--- src/rtl/image_upscale_writer_if.sv ---
// Pixel-stream / memory-write bundle for image_upscale_writer.
//   in_valid, in_data : downscaled pixel stream into the writer
//   in_ready          : writer accepts in_data this cycle
//   wr_full           : memory write path cannot take a write this cycle
//   wr_en, wr_addr, wr_data : write strobe, 23-bit word address, pixel
// master = writer side, slave = source / memory side.
interface image_upscale_writer_if;
  logic        in_valid;
  logic [7:0]  in_data;
  logic        in_ready;
  logic        wr_full;
  logic        wr_en;
  logic [22:0] wr_addr;
  logic [7:0]  wr_data;

  modport master (
    input  in_valid, in_data, wr_full,
    output in_ready, wr_en, wr_addr, wr_data
  );

  modport slave (
    output in_valid, in_data, wr_full,
    input  in_ready, wr_en, wr_addr, wr_data
  );
endinterface

--- src/rtl/image_upscale_writer.sv ---
// Nearest-neighbour upscaler: buffers one downscaled line of IMG_W/BLK
// pixels, then writes it out as BLK full-resolution rows, each input pixel
// replicated BLK times horizontally.  Repeats for IMG_H/BLK input lines.
// Ports:
//   clk, rst : clock, asynchronous active-high reset
//   start    : one-cycle frame start (honoured only when idle)
//   bus      : pixel input stream and memory write port (master side)
//   busy     : high whenever not idle
//   done     : one-cycle pulse when the frame's last write has been made
module image_upscale_writer #(
  parameter int          IMG_W     = 640,
  parameter int          IMG_H     = 480,
  parameter int          BLK       = 8,
  parameter logic [22:0] BASE_ADDR = 23'd0
) (
  input  logic                       clk,
  input  logic                       rst,
  input  logic                       start,
  image_upscale_writer_if.master     bus,
  output logic                       busy,
  output logic                       done
);
  localparam int COLS  = IMG_W / BLK;
  localparam int ROWS  = IMG_H / BLK;
  localparam int COL_W = (COLS > 1) ? $clog2(COLS) : 1;
  localparam int SUB_W = (BLK > 1) ? $clog2(BLK) : 1;
  localparam int ROW_W = (ROWS > 1) ? $clog2(ROWS) : 1;
  localparam logic [COL_W-1:0] COL_LAST = COL_W'(COLS - 1);
  localparam logic [SUB_W-1:0] SUB_LAST = SUB_W'(BLK - 1);
  localparam logic [ROW_W-1:0] ROW_LAST = ROW_W'(ROWS - 1);

  typedef enum logic [1:0] {IDLE, FILL, EMIT, DONE} state_t;

  state_t           state, state_nxt;
  logic [7:0]       linebuf [COLS];
  logic [COL_W-1:0] col;       // fill position in the line buffer
  logic [COL_W-1:0] bx;        // output column / BLK
  logic [SUB_W-1:0] bs;        // output column % BLK
  logic [SUB_W-1:0] r;         // sub-row within the current block row
  logic [ROW_W-1:0] q;         // input row
  logic [22:0]      wr_addr;
  logic             in_ready, wr_en;
  logic [7:0]       wr_data;
  logic             accept, wr_fire, line_end;

  // Output column tracked as (bx, bs) so the buffer read needs no divider.
  assign line_end = (bx == COL_LAST) && (bs == SUB_LAST);

  always_comb begin
    state_nxt = state;
    in_ready  = 1'b0;
    wr_en     = 1'b0;
    wr_data   = 8'd0;
    done      = 1'b0;
    accept    = 1'b0;
    wr_fire   = 1'b0;
    busy      = (state != IDLE);
    case (state)
      IDLE: if (start) state_nxt = FILL;
      FILL: begin
        in_ready = 1'b1;
        accept   = bus.in_valid;
        if (accept && col == COL_LAST) state_nxt = EMIT;
      end
      EMIT: begin
        wr_en   = !bus.wr_full;
        wr_fire = wr_en;
        wr_data = linebuf[bx];
        if (wr_fire && line_end && r == SUB_LAST)
          state_nxt = (q == ROW_LAST) ? DONE : FILL;
      end
      DONE: begin
        done      = 1'b1;
        state_nxt = IDLE;
      end
      default: state_nxt = IDLE;
    endcase
  end

  always_ff @(posedge clk or posedge rst) begin
    if (rst) state <= IDLE;
    else     state <= state_nxt;
  end

  always_ff @(posedge clk or posedge rst) begin
    if (rst) begin
      wr_addr <= BASE_ADDR;
      col     <= '0;
      bx      <= '0;
      bs      <= '0;
      r       <= '0;
      q       <= '0;
    end else begin
      if (state == IDLE && start) begin
        wr_addr <= BASE_ADDR;
        col     <= '0;
        bx      <= '0;
        bs      <= '0;
        r       <= '0;
        q       <= '0;
      end
      // col wraps to 0 on the last accept so the next FILL starts clean.
      if (accept) col <= (col == COL_LAST) ? '0 : col + 1'b1;
      if (wr_fire) begin
        wr_addr <= wr_addr + 23'd1;
        if (bs == SUB_LAST) begin
          bs <= '0;
          bx <= (bx == COL_LAST) ? '0 : bx + 1'b1;
        end else begin
          bs <= bs + 1'b1;
        end
        if (line_end) begin
          r <= (r == SUB_LAST) ? '0 : r + 1'b1;
          if (r == SUB_LAST) q <= q + 1'b1;
        end
      end
    end
  end

  // Line buffer holds data only; every entry is rewritten before it is read.
  always_ff @(posedge clk) begin
    if (accept) linebuf[col] <= bus.in_data;
  end

  assign bus.in_ready = in_ready;
  assign bus.wr_en    = wr_en;
  assign bus.wr_addr  = wr_addr;
  assign bus.wr_data  = wr_data;
endmodule
--- src/flat_wrapper.sv ---
// flat-port wrapper written by rule: the top's interface ports become plain ports
module image_upscale_writer_flat 
#(
  parameter int          IMG_W     = 640,
  parameter int          IMG_H     = 480,
  parameter int          BLK       = 8,
  parameter logic [22:0] BASE_ADDR = 23'd0
)
  (clk, rst, start, busy, done, bus_in_valid, bus_in_data, bus_wr_full, bus_in_ready, bus_wr_en, bus_wr_addr, bus_wr_data);
  image_upscale_writer_if bus_i ();
  input  logic clk;
  input  logic rst;
  input  logic start;
  output logic busy;
  output logic done;
  input wire logic [$bits(bus_i.in_valid)-1:0] bus_in_valid;
  input wire logic [$bits(bus_i.in_data)-1:0] bus_in_data;
  input wire logic [$bits(bus_i.wr_full)-1:0] bus_wr_full;
  output wire logic [$bits(bus_i.in_ready)-1:0] bus_in_ready;
  output wire logic [$bits(bus_i.wr_en)-1:0] bus_wr_en;
  output wire logic [$bits(bus_i.wr_addr)-1:0] bus_wr_addr;
  output wire logic [$bits(bus_i.wr_data)-1:0] bus_wr_data;
  assign bus_i.in_valid = bus_in_valid;
  assign bus_i.in_data = bus_in_data;
  assign bus_i.wr_full = bus_wr_full;
  assign bus_in_ready = bus_i.in_ready;
  assign bus_wr_en = bus_i.wr_en;
  assign bus_wr_addr = bus_i.wr_addr;
  assign bus_wr_data = bus_i.wr_data;
  image_upscale_writer #(.IMG_W(IMG_W), .IMG_H(IMG_H), .BLK(BLK), .BASE_ADDR(BASE_ADDR)) u_core (.clk(clk), .rst(rst), .start(start), .bus(bus_i), .busy(busy), .done(done));
endmodule
--- config.mk ---
export PLATFORM = ihp-sg13g2
export DESIGN_NAME = image_upscale_writer_flat
export DESIGN_NICKNAME = d
export VERILOG_FILES = /design/src/rtl/image_upscale_writer_if.sv /design/src/rtl/image_upscale_writer.sv /design/src/flat_wrapper.sv
export SDC_FILE = /design/constraint.sdc
export NUM_CORES = 1
export LEC_CHECK = 0
export BUFFER_PORTS_ARGS = -buffer_cell sg13g2_buf_2
export CORE_MARGIN = 22
export CORE_UTILIZATION = 45
export CTS_BUF_LIST = sg13g2_buf_4 sg13g2_buf_8
export CTS_CLUSTER_DIAMETER = 100
export DETAILED_ROUTE_END_ITERATION = 10
export GPL_TIMING_DRIVEN = 0
export REMOVE_ABC_BUFFERS = 1
export SETUP_SLACK_MARGIN = 0.2
export SLEW_MARGIN = 20
export SYNTH_ARGS = -nofsm -noshare
export SYNTH_HDL_FRONTEND = slang
export SYNTH_SLANG_ARGS = --single-unit
export TNS_END_PERCENT = 5
--- constraint.sdc ---
create_clock -name clk -period 4.05 [get_ports clk]
set_clock_uncertainty 0.15 [all_clocks]
set_input_delay 0.81 -clock clk [delete_from_list [all_inputs] [get_ports clk]]
set_output_delay 0.81 -clock clk [all_outputs]
set_load 0.03 [all_outputs]
==> results by group, run 1 <==
Route
  • Wl on Metal2: between 60 and 70 mm
  • Metal4 WL post-DR: between 3 and 4 mm
  • WL/cell: around 40 um
  • Metal3 wire len: 55.2 mm
  • ANT nets after route: 0
  • DR pass1 iterations: 5
  • Vias per cell: about 6.4
  • Drt drc: 0
  • Post-Route WL: 122 mm
  • Violation count after the first detailed-routing iteration: approximately 1.1k
  • Total number of vias: roughly 20k

Clocking
  • Clock Latency Late Sink: around 0.41 ns
  • Total CTS buffers: approximately 100
  • CTS Sinks: between 600 and 700
  • Worst-case clock buffer depth: 3
  • Root Buffer: buf_8
  • Postcts setup bufs: 0
  • Worst-path clk slew: about 0.030 ns
  • H-Tree Depth: 4
  • CTS tree: done
  • Post-CTS Hold Fix Bufs: 0

Die
  • IO Count: 48
  • Die Footprint: around 170000 um2
  • Die span in y: approximately 410 um
  • Core area: approximately 130000 um2
  • Initial Util: a little under half
  • Row count: 96
  • Chip Width: between 400 and 500 um
  • # Taps: 0

Synth
  • Simple-Gate Fraction of Synth Area: approximately 4.6%
  • Flop and latch count out of synthesis: between 600 and 700
  • Post-Syn Area: a little under 60000 um2
  • Mapped Cells: about 2.3k
  • Area share of xor/xnor cells in the synthesized design: 0.195%
  • Multiplexer share of the synthesized area: between 30% and 40%
  • Combinational family with the most area after synthesis: multiplexers
  • Yosys cell types: 35
  • Seq/Total Area, Yosys: roughly 57%
  • Avg Inst Size Synth: 25.9 um2
  • Synthesis warning total: 1
  • Ys flop type: dfrbpq_1
  • Post-synthesis compound-gate area fraction: under 10%

Power and ir drop
  • Static Leak: 4480 nW
  • PwrDens: about 240 nW/um2
  • Tot Pwr: ~16 mW
  • Max rail drop VDD: a little under 0.004 V

Placement
  • RePlAce Congestion: around 0.48
  • # port buffers: 47
  • Placed cell count: a little under 3k
  • Detailed Place HPWL: 91.5 mm

Cells and area
  • Commonest cells after routing, fill and taps aside: 691 x dfrbpq_1, 662 x mux2_1, 640 x tiehi
  • Share of layout cells above drive strength 1: 6.14%
  • Area of the multi-input gates: 22900 um2
  • Area Overhead vs Synth: 11.5%
  • Final core utilization: 50.3%
  • Nets: 3053
  • Post-Layout Cell Count: 3048
  • Sequential cell area: roughly 34000 um2
  • ANT cells: 0
  • FILL cells: 6932
  • Most common cell after layout, fill and taps aside: dfrbpq_1

STA
  • Final Critical Period: between 3 and 4 ns
  • Unrepaired setup endpoints after global routing: true
  • Max-fanout violation count: 1
  • Final Max Tran Viols: 0
  • Final hold viol count: 0
  • Least-Margin Pin Slew: between 1 and 1.5 ns
  • Final period utilization: 91.4%
  • Final setup vio count: 0
  • Worst hold margin: ~0.15 ns
  • Maximum clock rate: ~0.27 GHz
  • Slew margin rel.: 55.8%

Run
  • Max-Cap Viols: 0

Global routing
  • Number of global-route vias before repair: 21.2k
  • Initial antenna violation count: 0
  • Total congestion overflow: 0
  • Total track usage: a little under a tenth
  • Global-route wire length before repair: around 180 mm
  • Largest net degree at the start of global routing: 17

Worst setup path
  • Worst Setup End Kind: output port
  • Crit path max-delay cell type: buf_1
  • CP top delay family: buffers and inverters
  • Critical path required time: between 3 and 4 ns
  • Most frequent CP cell: buf_1
  • Worst path arrival time: 2.74 ns
  • CP max FO: 8
  • Crit path buffers/inverters: 5
  • Crit Path Class: flip-flop to output port
  • Startpoint class of the critical path: flip-flop
  • Critical Path Max Stage Delay: roughly 0.40 ns
  • CP Cell Sequence: buf_1 -> buf_1 -> buf_1 -> buf_1 -> mux4_1 -> nor2_1 -> a21oi_1 -> o21ai_1 -> a21o_1 -> a221oi_1 -> buf_2

Status
  • Status: complete, but fails checks
  • Violated checks: fanout limit

Worst hold path
  • Worst min path class: flip-flop to flip-flop
-- report_power, final --
| part | total, mW | internal (mW) | switching, mW |
|---|---|---|---|
| clock | 3.78 | 2.05 | 1.72 |
| combinational | 1.42 | 0.792 | 0.626 |
| sequential | 10.8 | 10.5 | 0.322 |
| total | 16.0 | 13.4 | 2.67 |
-- metrics by stage --
| step | setup TNS, ns | setup WS [ns] | area (um2) |
|---|---|---|---|
| 6_report | 0 | 0.347 | 66400 |
| 5_1_grt | 0 | 0.146 | 66400 |
| 4_1_cts | 0 | 0.138 | 66300 |
| 3_5_place_dp | 0 | 0.283 | 63600 |
| 3_3_place_gp | -206.02 | -5.60 | 62000 |
| 2_1_floorplan | -56.04 | -2.81 | 61500 |
-- registers in the layout, summed over array words and instances, names as in the netlist --
signal and cells:
u_core.bs 3, u_core.bus.wr_addr 23, u_core.bx 7, u_core.col 7
u_core.linebuf 640, u_core.q 6, u_core.r 3, u_core.state 2
-- cell families (layout without fill, tap and decap cells) --
group / after synthesis / count (layout)
multiplexers: 838 / 838
flip-flops: 691 / 691
AND/OR/NAND/NOR: 318 / 318
buffers and inverters: 295 / 409
AO/OA/AOI/OAI: 144 / 144
XOR/XNOR: 8 / 8
other: 1 / 640
-- cell type report --
| cell class | instances | area share [%] |
|---|---|---|
| sequential | 691 | 51.0 |
| multi-input combinational | 1308 | 34.6 |
| tie | 640 | 7.00 |
| clock buffer | 113 | 4.02 |
| timing repair buffer | 276 | 3.23 |
| inverter | 19 | 0.159 |
| clock inverter | 1 | 0.0164 |
-- layer usage --
layer	up-vias	track usage, %	share of wire (%)
Metal1	9877	-	-
Metal2	9384	22.8	52
Metal3	369	15.6	45
Metal4	15	0.268	2.6
Metal5	-	0.0552	0.19
-- synth_stat cells (14+ instances only) --
cell type	instances	area share [%]
nor2_1	49	0.60
o21ai_1	84	1.3
mux4_1	176	11
mux2_1	662	20
nand3_1	32	0.49
nand2b_1	32	0.49
inv_1	19	0.17
a22oi_1	14	0.26
nor2b_1	19	0.29
nand2_1	104	1.3
buf_4	39	0.95
buf_1	113	1.4
dfrbpq_1	691	57
and2_1	34	0.52
buf_2	117	1.8
a21oi_1	32	0.49
-- worst reg2reg max path, delay by kind of cell, from the launching register on --
kind | cells | stage delay, ns
AND/OR/NAND/NOR | 5 | 1.50
buffers and inverters | 4 | 1.17
flip-flops | 1 | 0.18
AO/OA/AOI/OAI | 1 | 0.03
-- worst paths after layout --
path	start	endpoint	slack [ns]	depth (start not counted)
min	u_core.r[2]	u_core.r[2]	0.15	2
min in group asynchronous	rst	u_core.q[3]	0.70	3
max reg2reg	u_core.bx[0]	u_core.q[5]	0.91	10
max in group asynchronous	rst	u_core.q[2]	2.48	5
max	u_core.bx[0]	bus_wr_data[6]	0.35	11
min reg2reg	u_core.r[2]	u_core.r[2]	0.15	2
-- what timing repair did --
item / in CTS / in global routing
endpoints found under the setup margin: 8 / 8
gates resized for setup: 7 / 17
gates cloned: 0 / 0
Note: power is estimated with default switching activity, not from simulation.
==> inputs of run 2 (changes only) <==
REMOVE_ABC_BUFFERS = unset   (was 1)
==> run 2 against run 1 <==
The flow still finishes with violations (fanout limit). Power is 0.28% higher. Setup slack lost 0.11 ns. Clock power hardly changed. Die area stayed put. Register-to-register slack improved by 0.88 ns. Via count rose by 9.6%. First-iteration DRC count increased by 40%. Routed wire length is 24% higher. Core utilization rose by 1.8 points. Hold slack better by 0.0050 ns. Global-route usage increased by 2.2 points. Critical path type unchanged. Critical endpoint is now bus_wr_data[1].
==> results by group, run 2 (same netlist as run 1, synthesis figures left out) <==
Global routing
  • Total congestion overflow: 0 (unchanged)
  • Number of global-route vias before repair: 22.0k (+4.1%)
  • Total track usage: 11.7% (+2.2 points)
  • Largest net degree at the start of global routing: 17 (unchanged)
  • Global-route wire length before repair: 208 mm (+17%)
  • Initial antenna violation count: 0 (unchanged)

Worst setup path
  • Reg2reg start: u_core.state[0]
  • CP Cell Sequence: buf_4 -> buf_4 -> buf_2 -> buf_4 -> buf_4 -> buf_8 -> buf_2 -> nor2b_1 -> a21oi_1 -> o21ai_1 -> o21ai_1 -> nand3_1 -> buf_2
  • Crit Path Class: flip-flop to output port
  • Worst Setup End Kind: output port
  • Reg2reg end: u_core.linebuf[5][2]
  • Critical path depth in cells: 13 (+2)
  • Worst setup path end: bus_wr_data[1]
  • CP top delay family: buffers and inverters
  • Most frequent CP cell: buf_4
  • R2R Setup Slk: 1.79 ns (+0.88 ns)
  • Worst path arrival time: 2.85 ns (+0.11 ns)
  • Critical path required time: 3.09 ns (about the same)
  • Crit path buffers/inverters: 8 (+3)
  • CP max FO: 8 (unchanged)
  • Critical Path Max Stage Delay: 0.36 ns (-0.04 ns)
  • Startpoint class of the critical path: flip-flop
  • Crit path launch: u_core.bx[1]
  • FF-to-FF path depth: 10 (unchanged)
  • Crit path max-delay cell type: o21ai_1

STA
  • Final Max Tran Viols: 0 (unchanged)
  • Least-Margin Pin Slew: 0.654 ns (-0.453 ns)
  • Max-fanout violation count: 1 (unchanged)
  • Maximum clock rate: 0.262 GHz (-2.9%)
  • Final setup vio count: 0 (unchanged)
  • Unrepaired setup endpoints after global routing: true
  • Final hold viol count: 0 (unchanged)
  • Final period utilization: 94.2% (+2.7 points)
  • Setup TNS: 0 ns (unchanged)
  • Worst setup slack after layout: 0.236 ns (-0.111 ns)
  • Worst hold margin: 0.153 ns (+0.00505 ns)
  • Final Critical Period: 3.81 ns (+0.111 ns)
  • Slew margin rel.: 73.9% (+18 points)

Power and ir drop
  • Static Leak: 4370 nW (-2.5%)
  • Tot Pwr: 16.1 mW (+0.28%)
  • Max rail drop VDD: 0.00351 V (-8.8%)
  • PwrDens: 234 nW/um2 (-3.2%)

Route
  • Violation count after the first detailed-routing iteration: 1525 (+40%)
  • DR pass1 iterations: 5 (unchanged)
  • WL/cell: 46.8 um (+17%)
  • Vias per cell: 6.66 (+3.3%)
  • Drt drc: 0 (unchanged)
  • Post-Route WL: 151 mm (+24%)
  • ANT nets after route: 0 (unchanged)
  • Total number of vias: 21.5k (+9.6%)

Cells and area
  • Commonest cells after routing, fill and taps aside: 691 x dfrbpq_1, 661 x mux2_1, 640 x tiehi
  • Share of layout cells above drive strength 1: 11.7% (+5.5 points)
  • Largest Register: u_core.linebuf
  • Biggest regs: u_core.linebuf x640, u_core.bus.wr_addr x23
  • ANT cells: 0 (unchanged)
  • Area Overhead vs Synth: 15.5%
  • Nets: 3241 (+6.2%)
  • Largest register FFs: 640 (unchanged)
  • Most common cell after layout, fill and taps aside: dfrbpq_1

Run
  • Max-Cap Viols: 0 (unchanged)

Clocking
  • Post-CTS Hold Fix Bufs: 0 (unchanged)
  • H-Tree Depth: 4 (unchanged)
  • CTS Sinks: 691 (unchanged)
  • CTS tree: done
  • Worst-path clk slew: 0.03 ns (about the same)
  • Clock Latency Late Sink: 0.41 ns (about the same)
  • Total CTS buffers: 104 (unchanged)
  • Worst-case clock buffer depth: 3 (unchanged)
  • Root Buffer: buf_8

Die
  • Initial Util: 45.1% (unchanged)
  • IO Count: 48 (unchanged)
  • # Taps: 0 (unchanged)
  • Die Footprint: 166000 um2 (unchanged)
  • Row count: 96 (unchanged)
  • Die span in y: 408 um (unchanged)
  • Chip Width: 408 um (unchanged)
  • Core area: 132000 um2 (unchanged)

Placement
  • # port buffers: 39 (-17%)
  • RePlAce Congestion: 0.525 (+9.7%)
  • Detailed Place HPWL: 115 mm (+25%)
  • Placement Setup Slack: -0.780 ns (-1.06 ns)

Status
  • Status: complete, but fails checks
  • Violated checks: fanout limit

Worst hold path
  • Worst hold start: u_core.r[1]
  • Worst min path class: flip-flop to flip-flop
## run 2: cell count changes in the layout (fill, tap and decap cells not counted), moves of 2 or more
cell and delta:
buf_2 +100, buf_4 +67, buf_8 +21, nand2_1 -2, nand2_2 +2
## run 2: worst min path at each step
stage                  endpoint  slack [ns]  cells past startpoint
finish              u_core.r[1]        0.15                      1
global route        u_core.r[1]        0.17                      1
CTS                 u_core.r[1]        0.15                      1
detailed placement  u_core.r[1]        0.14                      1
global placement    u_core.r[2]        0.13                      2
floorplan           u_core.r[2]        0.11                      2
## run 2: routing by layer
metal | GRT usage [%] | wire, um
Metal2 | 27.8 | 75100
Metal3 | 18.3 | 65300
Metal4 | 1.31 | 9120
Metal5 | 0.454 | 1910
## run 2: stage by stage
step	util (%)	instances	instance area [um2]
global placement	48.9	2973	64500
CTS	52.0	3236	68600
global route	52.1	3236	68700
floorplan	-	2934	64100
finish	52.1	3236	68700
detailed placement	49.7	3122	65600
## run 2: worst register-to-register path: cells and delay by family (launching register included)
family	cells	stage delay [ns]
buf+inv	5	0.91
simple gates	4	0.69
mux	1	0.21
flops	1	0.17
## run 2: final cells by class
class / instances / area (um2)
Sequential cell: 691 / 33900
Tie cell: 640 / 4640
Clock inverter: 1 / 10.9
Fill cell: 6857 / 63100
Multi-Input combinational cell: 1308 / 22900
Timing Repair Buffer: 188 / 1820
Inverter: 19 / 103
Buffer: 276 / 2700
Clock buffer: 113 / 2670
## run 2: power breakdown
group          internal (mW)  total [mW]  switching, mW
Clock                   2.05        3.79           1.74
Sequential              10.5        10.8          0.315
Combinational          0.822        1.45          0.629
Total                   13.4        16.1           2.68
## run 2: timing repair
item	CTS	global route
setup buffers	0	0
resized for setup	85	30
endpoints found under the setup margin	8	7
pin swaps	4	6
==> inputs of run 3 (changes only) <==
GPL_TIMING_DRIVEN = unset   (was 0)
==> run 3 against run 2 <==
The flow still finishes with violations (fanout limit). Clock power hardly changed. Non-clock buffer count is 190 lower. Register-to-register slack worse by 0.18 ns. Global-route usage is 2.9 points lower. Cell area is 3.5% lower. Sequential cell count stayed put.
==> results by group, run 3 (same netlist as run 1, synthesis figures left out) <==
Status
  • Status: complete, but fails checks
  • Violated checks: fanout limit

Clocking
  • Worst-case clock buffer depth: 3 (unchanged)
  • H-Tree Depth: 4 (unchanged)
  • CTS tree: done
  • Worst-path clk slew: 0.04 ns (about the same)
  • Postcts setup bufs: 0 (unchanged)
  • Clock Latency Late Sink: 0.39 ns (-0.02 ns)
  • Root Buffer: buf_8
  • Total CTS buffers: 104 (unchanged)
  • Post-CTS Hold Fix Bufs: 0 (unchanged)
  • CTS resizes: 0 (-100%)
  • CTS Sinks: 691 (unchanged)

Cells and area
  • Most common cell after layout, fill and taps aside: dfrbpq_1
  • Commonest cells after routing, fill and taps aside: 691 x dfrbpq_1, 662 x mux2_1, 640 x tiehi
  • Largest Register: u_core.linebuf
  • ANT cells: 0 (unchanged)
  • Largest register FFs: 640 (unchanged)
  • Area Overhead vs Synth: 11.5%
  • Post-Layout Cell Count: 3048 (-5.8%)
  • Share of layout cells above drive strength 1: 6.14% (-5.5 points)
  • Biggest regs: u_core.linebuf x640, u_core.bus.wr_addr x23
  • Nets: 3051 (-5.9%)

STA
  • Max-fanout violation count: 1 (unchanged)
  • Maximum clock rate: 0.284 GHz (+8.3%)
  • Unrepaired setup endpoints after global routing: false
  • Final hold viol count: 0 (unchanged)
  • Final setup vio count: 0 (unchanged)
  • Setup TNS: 0 ns (unchanged)
  • Least-Margin Pin Slew: 0.786 ns (+0.132 ns)
  • Final Critical Period: 3.52 ns (-0.293 ns)
  • Final period utilization: 87.0% (-7.2 points)
  • Slew margin rel.: 68.6% (-5.3 points)
  • Final Max Tran Viols: 0 (unchanged)

Route
  • Total number of vias: 19.2k (-11%)
  • Wl on Metal2: 58.3 mm (-22%)
  • ANT nets after route: 0 (unchanged)
  • Vias per cell: 6.29 (-5.4%)
  • WL/cell: 36.9 um (-21%)
  • Drt drc: 0 (unchanged)
  • Metal3 wire len: 52.0 mm (-20%)
  • Post-Route WL: 112 mm (-26%)
  • Metal4 WL post-DR: 1.64 mm (-82%)
  • Max layer used: Metal5
  • DR pass1 iterations: 5 (unchanged)
  • Violation count after the first detailed-routing iteration: 957 (-37%)

Worst setup path
  • Reg2reg end: u_core.linebuf[21][2]
  • Worst setup path end: bus_wr_data[1]
  • Crit path launch: u_core.bx[0]
  • FF-to-FF path depth: 6 (-4)
  • Crit Path Class: flip-flop to output port
  • R2R Setup Slk: 1.61 ns (-0.18 ns)
  • Worst path arrival time: 2.56 ns (-0.29 ns)
  • Startpoint class of the critical path: flip-flop
  • Critical path required time: 3.09 ns (about the same)
  • Reg2reg start: u_core.state[0]
  • CP max FO: 8 (unchanged)
  • Worst Setup End Kind: output port

Die
  • Die span in y: 408 um (unchanged)
  • Row count: 96 (unchanged)
  • Die Footprint: 166000 um2 (unchanged)
  • Core area: 132000 um2 (unchanged)
  • # Taps: 0 (unchanged)
  • IO Count: 48 (unchanged)
  • Chip Width: 408 um (unchanged)
  • Initial Util: 45.1% (unchanged)

Power and ir drop
  • PwrDens: 241 nW/um2 (+3.1%)
  • Max rail drop VDD: 0.00489 V (+39%)
  • Static Leak: 4470 nW (+2.4%)

Run
  • Max-Cap Viols: 0 (unchanged)

Global routing
  • Largest net degree at the start of global routing: 17 (unchanged)
  • Total track usage: 8.81% (-2.9 points)
  • Number of global-route vias before repair: 21.0k (-4.7%)
  • Total congestion overflow: 0 (unchanged)
  • Initial antenna violation count: 0 (unchanged)
  • Global-route wire length before repair: 168 mm (-20%)

Placement
  • Detailed Place HPWL: 82.7 mm (-28%)
  • # port buffers: 47 (+21%)
  • RePlAce Congestion: 0.483 (-8.1%)
  • Placed cell count: 2932 (-6.1%)

Worst hold path
  • Hold path depth: 2 (+1)
  • Worst min path class: flip-flop to flip-flop
[run 3: layout make-up]
| type | instances | area [um2] |
|---|---|---|
| fill | 6960 | 65500 |
| sequential | 691 | 33900 |
| multi-input combinational | 1308 | 22900 |
| tie | 640 | 4640 |
| clock buffer | 113 | 2670 |
| timing repair buffer | 274 | 2120 |
| inverter | 19 | 103 |
| clock inverter | 3 | 20.0 |
[run 3: how the worst min path moves through the flow]
stage	from	endpoint
global route	u_core.r[1]	u_core.r[1]
finish	u_core.r[2]	u_core.r[2]
floorplan	u_core.r[2]	u_core.r[2]
global placement	u_core.r[2]	u_core.r[2]
CTS	u_core.bs[2]	u_core.bs[2]
detailed placement	u_core.bs[2]	u_core.bs[2]
[run 3: worst max-delay path: stages (launching register included)]
cell      delay (ns)
dfrbpq_1        0.31
buf_1           0.16
buf_1           0.21
mux4_1          0.28
nor2b_1         0.07
a21oi_1         0.21
o21ai_1         0.13
o21ai_1         0.24
nand3_1         0.35
buf_2           0.20
[run 3: power breakdown]
| part | total [mW] | internal (mW) | switching (mW) |
|---|---|---|---|
| sequential | 10.8 | 10.5 | 0.326 |
| clock | 3.80 | 2.05 | 1.74 |
| combinational | 1.35 | 0.790 | 0.561 |
[run 3: per-stage QoR]
stage | cell area [um2] | total power, mW | worst slack (ns) | util [%] | hold WS, ns
finish | 66300 | 16.0 | 0.528 | 50.3 | 0.159
floorplan | 64100 | 11.9 | 1.56 | - | 0.115
detailed placement | 63700 | 12.3 | 0.830 | 48.3 | 0.150
CTS | 66300 | 16.0 | 0.367 | 50.3 | 0.161
global route | 66300 | 16.5 | 0.214 | 50.3 | 0.171
global placement | 63700 | 12.2 | 0.886 | 48.3 | 0.124
[run 3: per-layer routing]
layer	vias up	GRT usage (%)
Metal1	9880	-
Metal2	9000	20.7
Metal3	285	14.9
Metal4	18	0.0709
Metal5	-	0.0715
